==> src/rtl/rr_request_arbiter_pkg.sv <==
`default_nettype none
// ============================================================================
// Module   : arb_pkg
// Purpose  : Shared types and sizes for the 16-way round-robin arbiter.
// Revision : 1.0  initial release
// ============================================================================
package arb_pkg;
  localparam int N_REQ = 16;
  localparam int ID_W  = 4;

  typedef enum logic [0:0] {
    IDLE  = 1'b0,
    GRANT = 1'b1
  } arb_state_t;

  typedef logic [N_REQ-1:0] req_vec_t;
  typedef logic [ID_W-1:0]  req_id_t;
endpackage
`default_nettype wire

==> src/rtl/rr_request_arbiter_rot_prio_encoder.sv <==
`default_nettype none
// ============================================================================
// Module   : rot_prio_encoder
// Purpose  : Rotating priority encoder; scans ptr, ptr-1, ... downward with wrap.
// Revision : 1.0  initial release
// ============================================================================
module rot_prio_encoder
  import arb_pkg::*;
(
  input  req_vec_t req,
  input  req_id_t  ptr,
  output logic     hit,
  output req_id_t  winner
);

  req_vec_t w_rot;
  req_id_t  w_top;

  // Rotate so that req[ptr] lands on the top bit and req[ptr+1] on bit 0.
  always_comb begin
    w_rot = '0;
    for (int i = 0; i < N_REQ; i++) begin
      w_rot[i] = req[ptr + ID_W'(i + 1)];
    end
  end

  always_comb begin
    w_top = '0;
    for (int i = 0; i < N_REQ; i++) begin
      if (w_rot[i]) begin
        w_top = ID_W'(i);
      end
    end
  end

  assign hit    = |w_rot;
  assign winner = ptr + w_top + ID_W'(1);

endmodule
`default_nettype wire

==> config.mk <==
export PLATFORM = asap7
export DESIGN_NAME = rot_prio_encoder
export DESIGN_NICKNAME = d
export VERILOG_FILES = /design/src/rtl/rr_request_arbiter_pkg.sv /design/src/rtl/rr_request_arbiter_rot_prio_encoder.sv
export SDC_FILE = /design/constraint.sdc
export NUM_CORES = 1
export LEC_CHECK = 0
export BUFFER_PORTS_ARGS = -buffer_cell BUFx2_ASAP7_75t_R
export CAP_MARGIN = 15
export CORE_MARGIN = 1
export CORE_UTILIZATION = 51
export CORNER = WC
export DETAILED_ROUTE_END_ITERATION = 10
export GPL_TIMING_DRIVEN = 1
export MAX_ROUTING_LAYER = M5
export PLACE_DENSITY = 0.77
export REMOVE_ABC_BUFFERS = 1
export SLEW_MARGIN = 40
export SYNTH_ARGS = -nofsm -noshare
export SYNTH_HDL_FRONTEND = slang
export SYNTH_SLANG_ARGS = --single-unit
export TNS_END_PERCENT = 5
==> constraint.sdc <==
# times in ps, capacitances in fF
create_clock -name vclk -period 1260
set_input_delay 189 -clock vclk [all_inputs]
set_output_delay 189 -clock vclk [all_outputs]
set_load 0.5 [all_outputs]
Yosys cells after proc, flatten, opt, wreduce, memory -nomap -nowiden

Index checks and enable logic that the tools add are counted.

Add/sub/neg operators: 17
Order comparisons: 16
Mux-type cells: 47
Reduce and logical (&&, ||, !) cells: 1

Operator list:

| operator            | number |
|---|---|
| $lt 4x5->1 const B  | 16 |
| $bmux 1 s4          | 16 |
| $mux 4              | 14 |
| $add 4x4->4 const B | 8 |
| $mux 1              | 17 |
| $add 4x3->4 const B | 4 |
| $reduce_or 16->1    | 1 |
| $add 4x1->4 const B | 2 |
| $add 4x2->4 const B | 2 |
| $add 4x4->4         | 1 |

Register bits after elaboration: 0
Output and inout port bits: 5

Logic depth before layout (Yosys ltp)

Gate-level depths: netlist of the first run.

Word-level depth: 20
Mapped depth: 14

Least setup slack after synthesis of the first run

No wires, ideal clock.

Kind: input -> output
Start: input ptr[3]
End: output winner[2]
Data arrival time: 751.9 ps
Path slack: 319.1 ps
Stages on the path: 12
Cells stage by stage: INVx1 XNOR2x2 OR3x1 OA211x2 OR3x1 AO221x1 AO21x1 OAI21x1 AND3x4 FAx1 XNOR2x2 XNOR2x2

Cells in the longest elaborated chain, start to end: 20
Elaborated cells on any way between the ends: 61
Those cells by class: add/sub: 16; mux: 45

RTL lines:

| item                         | RTL line                                  | RTL |
|---|---|---|
| start, declared              | rr_request_arbiter_rot_prio_encoder.sv:11 | `input req_id_t ptr,` |
| $add 4x2->4                  | rr_request_arbiter_rot_prio_encoder.sv:23 | `w_rot[i] = req[ptr + ID_W'(i + 1)];` |
| $bmux 1 s4                   | rr_request_arbiter_rot_prio_encoder.sv:23 |  |
| $mux 1 (implied by the code) | rr_request_arbiter_rot_prio_encoder.sv:23 |  |
| $mux 1                       | rr_request_arbiter_rot_prio_encoder.sv:30 | `if (w_rot[i]) begin` |
| $mux 4 (13 in a row)         | rr_request_arbiter_rot_prio_encoder.sv:30 |  |
| $mux 4 (*)                   | rr_request_arbiter_rot_prio_encoder.sv:30 |  |
| $add 4x4->4 (*)              | rr_request_arbiter_rot_prio_encoder.sv:37 | `assign winner = ptr + w_top + ID_W'(1);` |
| $add 4x1->4 (*)              | rr_request_arbiter_rot_prio_encoder.sv:37 |  |
| end, declared                | rr_request_arbiter_rot_prio_encoder.sv:13 | `output req_id_t winner` |

Mark *: on every way between the ends. The rest lies on a longest branch, timed or not. The select of a mux whose other input is x is not followed.

Worst setup path in the final report of the first run

Start: input ptr[1]
End: output winner[2]

Cells in the longest elaborated chain, start to end: 20
Elaborated cells on any way between the ends: 61
Those cells by class: add/sub: 16; mux: 45

RTL lines:

| item                         | RTL line |
|---|---|
| $add 4x2->4                  | rr_request_arbiter_rot_prio_encoder.sv:23 |
| $bmux 1 s4                   | rr_request_arbiter_rot_prio_encoder.sv:23 |
| $mux 1 (implied by the code) | rr_request_arbiter_rot_prio_encoder.sv:23 |
| $mux 1                       | rr_request_arbiter_rot_prio_encoder.sv:30 |
| $mux 4 (14 in a row)         | rr_request_arbiter_rot_prio_encoder.sv:30 |
| $add 4x4->4 (*)              | rr_request_arbiter_rot_prio_encoder.sv:37 |
| $add 4x1->4 (*)              | rr_request_arbiter_rot_prio_encoder.sv:37 |

Marks and branches as above.

==> run_results.csv, run 1 <==
group,metric,value,unit
run_status,status,"completed",
clocking,postCtsSetupRepairBufs,0,
placed_design,gp_congestion,0.5894,
min_path,hold_depth,6,
clocking,postCtsResizedCells,0,
power,leakage,292.3,nW
power,p_comb_share,100.0,%
floorplan,dieHeight,9.354,um
routing,viasPerCell,7.512,
setup_path,cp_num_buf_inv,3,
final_layout,nets,295,
power,power_density,949.8,nW/um2
floorplan,ios,25,
timing,final_hold_viol_count,0,
final_layout,multiInputGateArea,25.15,um2
final_layout,area_growth,8.670,%
timing,slew_viol_final,0,
yosys,syn_inst,257,
setup_path,critical_path.startpoint_type,"primary input",
global_routing,grt_pass1_vias,2185,
setup_path,crit_slowest_cell,"OA211x2",
floorplan,die_w,9.354,um
floorplan,dieArea,87.50,um2
timing,final.period_utilization,89.91,%
timing,tns,0,ps
setup_path,end_kind,"primary output",
power,power.share.clock,0,%
yosys,ys_types,37,
power,switchingPower,0.00001409,W
routing,drcViolationCount,0,
setup_path,cp_top_family,"compound AO/OA/AOI/OAI gates",
global_routing,grt_pass1_wl,959,um
placed_design,port-buffer-count,25,
timing,worstMarginPinSlew,180.1,ps
timing,grt_setup_unrepaired,"false",
final_layout,n_fill_cell,313,
floorplan,row_count,26,
power,internal-power,0.00001409,W
global_routing,grt.total_usage,10.55,%
final_layout,diodes,0,
routing,wl,601,um
global_routing,grt_max_degree,32,
routing,firstDrtPassIters,3,
routing,wire_per_inst,1.855,um
final_layout,seq_cell_count,0,
timing,fmax,0.8828,GHz
min_path,min_to,"winner[0]",
min_path,hold_path.startpoint,"ptr[0]",
yosys,avgSynthCellArea,0.1073,um2
global_routing,grt-ovfl-total,0,
clocking,hold_buffers,0,
setup_path,cp_cell_sequence,"BUFx2 -> INVx2 -> OA211x2 -> OR3x1 -> OA211x2 -> OR3x1 -> AO221x1 -> AO21x1 -> OAI21x1 -> AND3x4 -> FAx1 -> XNOR2x2 -> XNOR2x2 -> BUFx2",
setup_path,slowest_delay,91,ps
final_layout,drive_gt1_share,44.12,%
final_layout,regArea,0,um2
placed_design,dpl.hpwl,499,um
setup_path,arrival,944,ps
yosys,syn-cell-area,27.59,um2
min_path,holdCritPathClass,"in -> out",
timing,slew_headroom,43.71,%
final_layout,clockBufferCount,0,
routing,antenna_left,0,
setup_path,critPathMaxFanout,31,
yosys,synth-seq-area-share,0,%
setup_path,required,1071,ps
job,cap_violations,0,
power,power.share.sequential,0,%
yosys,synth_warnings,1,
routing,drt_iter0_markers,54,
power,ir_drop,0.1547,mV
timing,setup_viol,0,
timing,fin_crit,1133,ps
floorplan,core,51.18,um2
floorplan,start_util,53.90,%
setup_path,crit_type,"in -> out",
power,swShare,49.49,%
final_layout,final_area,29.98,um2
placed_design,placed_cell_area,29.68,um2
routing,vias,2434,
-- layer usage --
layer  global-route usage [%]  wire length [um]  share of wire (%)
M4                     0.7970                62                 10
M5                     0.2447                 3               0.50
M3                      18.00               311                 52
M7                          -                 0                  0
M2                      19.30               224                 37
M6                          -                 0                  0
-- metrics by stage --
stage	total power [W]	worst slack, ps	cells	util [%]	hold slack (ps)
after floorplan	0.00002252	318.4	243	-	423.3
after global placement	0.00002797	139.1	322	58.01	549.9
after detailed placement	0.00002813	132.9	322	58.01	549.7
after CTS	0.00002815	132.4	322	58.01	549.9
after global routing	0.00002964	105.5	324	58.58	537.4
final	0.00002847	127.2	324	58.58	530.9
-- area by class of cell --
| cell class | instances | area share, % |
|---|---|---|
| timing repair buffer | 29 | 7.782 |
| tap | 52 | 5.058 |
| multi-input combinational | 221 | 83.90 |
| inverter | 22 | 3.259 |
-- kinds of logic (layout without fill, tap and decap cells) --
kind of cell / after synthesis / count (layout) / share of synthesized area, %
AND/OR/NAND/NOR: 113 / 113 / 39.75
AO/OA/AOI/OAI: 89 / 89 / 40.17
buffers and inverters: 36 / 51 / 8.827
XOR/XNOR: 18 / 18 / 10.52
adder cells (fa/ha/maj): 1 / 1 / 0.7400
-- power by group through the flow --
stage | Combinational, W | Sequential, W | Clock [W]
5_1_grt | 0.0000296 | 0 | 0
3_5_place_dp | 0.0000281 | 0 | 0
4_1_cts | 0.0000281 | 0 | 0
3_3_place_gp | 0.0000280 | 0 | 0
6_report | 0.0000285 | 0 | 0
2_1_floorplan | 0.0000225 | 0 | 0
-- worst max path at each step --
stage / start / to / slack [ps] / cells past startpoint
after floorplan: ptr[3] / winner[2] / 318 / 12
after global placement: ptr[1] / winner[2] / 139 / 14
after detailed placement: ptr[1] / winner[2] / 133 / 14
after CTS: ptr[1] / winner[2] / 132 / 14
after global routing: ptr[1] / winner[2] / 105 / 14
final: ptr[1] / winner[2] / 127 / 14
-- cells in the final DEF, fill, tap and decap left out, types with 2 or more instances in the layout --
cell type | synthesis | routed
OA211x2 | 36 | 36
OA22x2 | 2 | 2
AOI211x1 | 4 | 4
OR3x1 | 38 | 38
INVx1 | 21 | 21
AND3x1 | 15 | 15
NOR2x1 | 7 | 7
AO31x2 | 2 | 2
OA21x2 | 15 | 15
AOI21x1 | 2 | 2
OAI21x1 | 5 | 5
BUFx6f | 0 | 3
AO21x1 | 10 | 10
NAND3x1 | 10 | 10
AND4x1 | 2 | 2
NOR3x1 | 2 | 2
OR4x1 | 4 | 4
AO211x2 | 2 | 2
AOI221x1 | 2 | 2
BUFx2 | 8 | 26
XNOR2x2 | 16 | 16
AO221x1 | 3 | 3
OR2x2 | 6 | 6
NAND2x1 | 22 | 22
AND2x2 | 6 | 6
-- cell usage after synthesis (2+ instances only) --
cell,n,area (um2)
OR4x1,4,0.4082
OA21x2,15,1.531
AND3x1,15,1.312
OR2x2,6,0.5249
AOI211x1,4,0.6998
OA211x2,36,4.199
NAND3x1,10,1.604
NOR2x1,7,0.6124
NOR3x1,2,0.3208
BUFx2,8,0.5832
XNOR2x2,16,2.566
AO21x1,10,0.8748
AOI21x1,2,0.2333
OR3x1,38,3.324
OAI21x1,5,0.5832
AO221x1,3,0.4374
BUFx3,4,0.3499
OA22x2,2,0.2916
INVx1,21,0.9185
AO31x2,2,0.4666
AND2x2,6,0.5249
AO211x2,2,0.4666
AND4x1,2,0.2041
NAND2x1,22,1.925
BUFx12f,2,0.5249
AOI221x1,2,0.4082
Note: power is estimated with default switching activity, not from simulation.
==> run 2: changes to the inputs <==
Settings changed: CORE_UTILIZATION 51 to 37, PLACE_DENSITY 0.77 to 0.61.
==> run 2 against run 1 <==
Effect of this change: setup slack improved by 14 ps; hold slack improved by 11 ps; cell area up 0.29%.
==> run_results.csv, run 2 (same netlist as run 1, synthesis figures left out) <==
group,metric,value,unit
power,p_comb_share,100.0,%
power,swShare,50.01,%
power,power_density,946.3,nW/um2
power,leakage,287.1,nW
routing,vias,2477,
timing,slew_headroom,46.75,%
power,switchingPower,0.00001423,W
global_routing,grt.total_usage,8.778,%
timing,tns,0,ps
clocking,hold_buffers,0,
routing,drcViolationCount,0,
routing,wire_per_inst,1.934,um
clocking,postCtsResizedCells,0,
final_layout,fin_cells,334,
final_layout,diodes,0,
setup_path,cp_top_family,"compound AO/OA/AOI/OAI gates",
setup_path,cp_cell_sequence,"BUFx2 -> BUFx2 -> AO21x1 -> XNOR2x2 -> OR3x1 -> OA211x2 -> OR3x1 -> AO221x1 -> AO21x1 -> OAI21x1 -> AND3x4 -> FAx1 -> XNOR2x2 -> XNOR2x2 -> BUFx2",
global_routing,grt_pass1_vias,2178,
routing,firstDrtPassIters,3,
setup_path,end_kind,"primary output",
final_layout,final_common_cell,"OR3x1",
final_layout,drive_gt1_share,44.12,%
routing,drt_iter0_markers,112,
timing,final_hold_viol_count,0,
min_path,holdCritPathClass,"in -> out",
final_layout,clockBufferCount,0,
floorplan,ios,25,
global_routing,grt_pass1_wl,1023,um
final_layout,area_growth,8.987,%
final_layout,regArea,0,um2
placed_design,dp.cells,334,
job,cap_violations,0,
final_layout,final_area,30.06,um2
floorplan,die_w,10.63,um
global_routing,grt_max_degree,32,
timing,fin_crit,1119,ps
timing,setup_viol,0,
floorplan,dieHeight,10.63,um
final_layout,n_fill_cell,407,
floorplan,core,71.86,um2
timing,worstMarginPinSlew,170.4,ps
timing,slew_viol_final,0,
power,power.share.clock,0,%
floorplan,dieArea,113.1,um2
placed_design,dpl.hpwl,541.4,um
final_layout,nets,295,
placed_design,port-buffer-count,25,
clocking,postCtsSetupRepairBufs,0,
placed_design,gp_congestion,0.6508,
floorplan,start_util,38.38,%
timing,hold_slack,541.6,ps
setup_path,critPathMaxFanout,22,
min_path,min_to,"winner[3]",
timing,grt_setup_unrepaired,"false",
power,internal-power,0.00001393,W
routing,antenna_left,0,
setup_path,crit_slowest_cell,"BUFx2",
setup_path,cp_num_buf_inv,3,
timing,fmax,0.8934,GHz
setup_path,crit_type,"in -> out",
routing,viasPerCell,7.416,
floorplan,row_count,31,
min_path,hold_path.startpoint,"ptr[1]",
power,ir_drop,0.1847,mV
power,power.share.sequential,0,%
routing,wl,646,um
min_path,hold_depth,5,
setup_path,arrival,930,ps
timing,final.period_utilization,88.83,%
final_layout,seq_cell_count,0,
setup_path,required,1071,ps
final_layout,final_core_util,41.83,%
setup_path,slowest_delay,72,ps
final_layout,layout_common_cells,"38 x OR3x1, 36 x OA211x2, 28 x BUFx2, 22 x NAND2x1, 21 x INVx1",
run_status,status,"completed",
global_routing,grt-ovfl-total,0,
placed_design,placed_cell_area,30.06,um2
setup_path,critical_path.startpoint_type,"primary input",
==> run 2: how the worst max path moves through the flow <==
| stage | endpoint | slack (ps) | cells past startpoint | from |
|---|---|---|---|---|
| 2_1_floorplan | winner[2] | 318 | 12 | ptr[3] |
| 3_3_place_gp | winner[2] | 146 | 15 | ptr[0] |
| 3_5_place_dp | winner[2] | 145 | 15 | ptr[1] |
| 4_1_cts | winner[2] | 144 | 15 | ptr[1] |
| 5_1_grt | winner[2] | 119 | 15 | ptr[1] |
| 6_report | winner[2] | 141 | 15 | ptr[1] |
==> run 2: layout make-up <==
cell class	count	area, um2	share of cell area [%]
Multi-Input combinational cell	221	25.15	83.66
Timing Repair Buffer	29	2.129	7.080
Tap cell	62	1.808	6.014
Inverter	22	0.9769	3.249
==> run 2: power groups by stage <==
stage | logic, W | clock network, W | registers (W)
detailed placement | 0.0000283 | 0 | 0
CTS | 0.0000284 | 0 | 0
finish | 0.0000284 | 0 | 0
floorplan | 0.0000225 | 0 | 0
global placement | 0.0000282 | 0 | 0
global route | 0.0000297 | 0 | 0
==> run 2: metal layers <==
layer	vias up	GRT usage, %	wire, um
M1	995	-	-
M2	1344	17.43	265
M3	129	14.15	319
M4	9	0.3246	53
M5	0	0.2626	7
M6	0	-	0
M7	-	-	0
==> run 2: metrics by stage <==
step / power, W / setup slack [ps]
final: 0.00002845 / 140.7
after global routing: 0.00002971 / 118.7
after CTS: 0.00002835 / 144.1
after detailed placement: 0.00002832 / 145.5
after global placement: 0.00002825 / 145.5
after floorplan: 0.00002252 / 318.4
==> run 3: changes to the inputs <==
Settings changed: BUFFER_PORTS_ARGS -buffer_cell BUFx2_ASAP7_75t_R to not set, DONT_BUFFER_PORTS set to 1, PLACE_DENSITY 0.61 to 0.58.
==> run 3 against run 2 <==
Effect of this change: critical path depth down 3; setup slack better by 140 ps; routed wire length up 0.62%; power down 13%; cell area down 7.1%; critical path type unchanged; largest cell class unchanged.
==> run_results.csv, run 3 (same netlist as run 1, synthesis figures left out) <==
group,metric,value,unit
setup_path,cp_top_family,"XOR/XNOR gates",
timing,slew_headroom,56.45,%
setup_path,critPathMaxFanout,14,
power,ir_drop,0.1827,mV
floorplan,die_w,10.63,um
timing,final.period_utilization,77.59,%
global_routing,grt-ovfl-total,0,
final_layout,multiInputGateArea,25.15,um2
timing,grt_setup_unrepaired,"false",
clocking,postCtsResizedCells,0,
setup_path,slowest_delay,84,ps
final_layout,clockBufferCount,0,
routing,drt_iter0_markers,73,
setup_path,critical_path.startpoint_type,"primary input",
setup_path,crit_slowest_cell,"XNOR2x2",
global_routing,grt_max_degree,65,
power,power_density,890.3,nW/um2
timing,worstMarginPinSlew,139.4,ps
power,power.share.sequential,0,%
routing,firstDrtPassIters,3,
routing,viasPerCell,7.698,
min_path,holdCritPathClass,"in -> out",
final_layout,final_area,27.94,um2
setup_path,cp_num_buf_inv,1,
global_routing,grt.total_usage,8.787,%
setup_path,crit_type,"in -> out",
setup_path,required,1071,ps
routing,antenna_left,0,
run_status,status,"completed",
floorplan,dieHeight,10.63,um
timing,final_hold_viol_count,0,
timing,setup_viol,0,
final_layout,n_fill_cell,399,
clocking,hold_buffers,0,
final_layout,diodes,0,
power,swShare,48.16,%
final_layout,seq_cell_count,0,
job,cap_violations,0,
final_layout,regArea,0,um2
global_routing,grt_pass1_vias,2048,
placed_design,port-buffer-count,0,
setup_path,cp_cell_sequence,"INVx1 -> XNOR2x2 -> OR3x1 -> OA211x2 -> OR3x1 -> AO221x1 -> AO21x1 -> OAI21x1 -> AND3x4 -> FAx1 -> XNOR2x2 -> XNOR2x2",
power,leakage,258.7,nW
power,internal-power,0.00001263,W
power,power.share.clock,0,%
final_layout,final_common_cell,"OR3x1",
placed_design,placed_cell_area,27.94,um2
final_layout,drive_gt1_share,37.45,%
final_layout,nets,266,
floorplan,core,71.86,um2
timing,tns,0,ps
floorplan,ios,25,
setup_path,cp-startpoint,"ptr[3]",
routing,wl,650,um
setup_path,arrival,789,ps
global_routing,grt_pass1_wl,1000,um
setup_path,cpMostUsedCell,"XNOR2x2",
clocking,postCtsSetupRepairBufs,0,
floorplan,start_util,38.38,%
timing,fin_crit,977.7,ps
timing,fmax,1.023,GHz
power,p_comb_share,100.0,%
floorplan,dieArea,113.1,um2
routing,wire_per_inst,2.131,um
final_layout,layout_common_cells,"38 x OR3x1, 36 x OA211x2, 22 x NAND2x1, 21 x INVx1, 16 x XNOR2x2",
placed_design,dpl.hpwl,534.8,um
routing,drcViolationCount,0,
routing,vias,2348,
final_layout,area_growth,1.270,%
floorplan,row_count,31,
min_path,hold_path.startpoint,"ptr[0]",
setup_path,end_kind,"primary output",
placed_design,gp_congestion,0.6796,
power,switchingPower,0.00001198,W
timing,slew_viol_final,0,
[run 3: worst paths after layout]
check | end | slack (ps) | cells past startpoint
max | winner[2] | 282 | 12
min | winner[0] | 436 | 3
[run 3: per-stage QoR]
step	total power [W]	utilization [%]	worst slack (ps)	std cells	hold slack (ps)
after global placement	0.00002472	38.87	292.7	305	433.4
final	0.00002487	38.87	282.3	305	435.7
after floorplan	0.00002252	-	318.4	243	423.3
after global routing	0.00002596	38.87	266.6	305	438.0
after detailed placement	0.00002480	38.87	284.0	305	431.9
after CTS	0.00002483	38.87	283.8	305	432.6
[run 3: metal layers]
metal  wire [um]  GRT usage [%]  share of wire, %
M7             0              -                 0
M5             8         0.3376               1.2
M6             0              -                 0
M3           306          13.70                47
M2           271          16.73                42
M4            64          1.659               9.8
[run 3: final cells by class]
type / instances / share of cell area [%]
Tap cell: 62 / 6.472
Inverter: 22 / 3.497
Multi-Input combinational cell: 221 / 90.03
[run 3: power groups by stage]
| stage | clock, W | sequential (W) | combinational [W] |
|---|---|---|---|
| final | 0 | 0 | 0.0000249 |
| after global routing | 0 | 0 | 0.0000260 |
| after CTS | 0 | 0 | 0.0000248 |
| after detailed placement | 0 | 0 | 0.0000248 |
| after global placement | 0 | 0 | 0.0000247 |
| after floorplan | 0 | 0 | 0.0000225 |
[run 3: worst min-delay path: stages]
cell	delay, ps
INVx1	14
AOI21x1	12
OR2x2	27
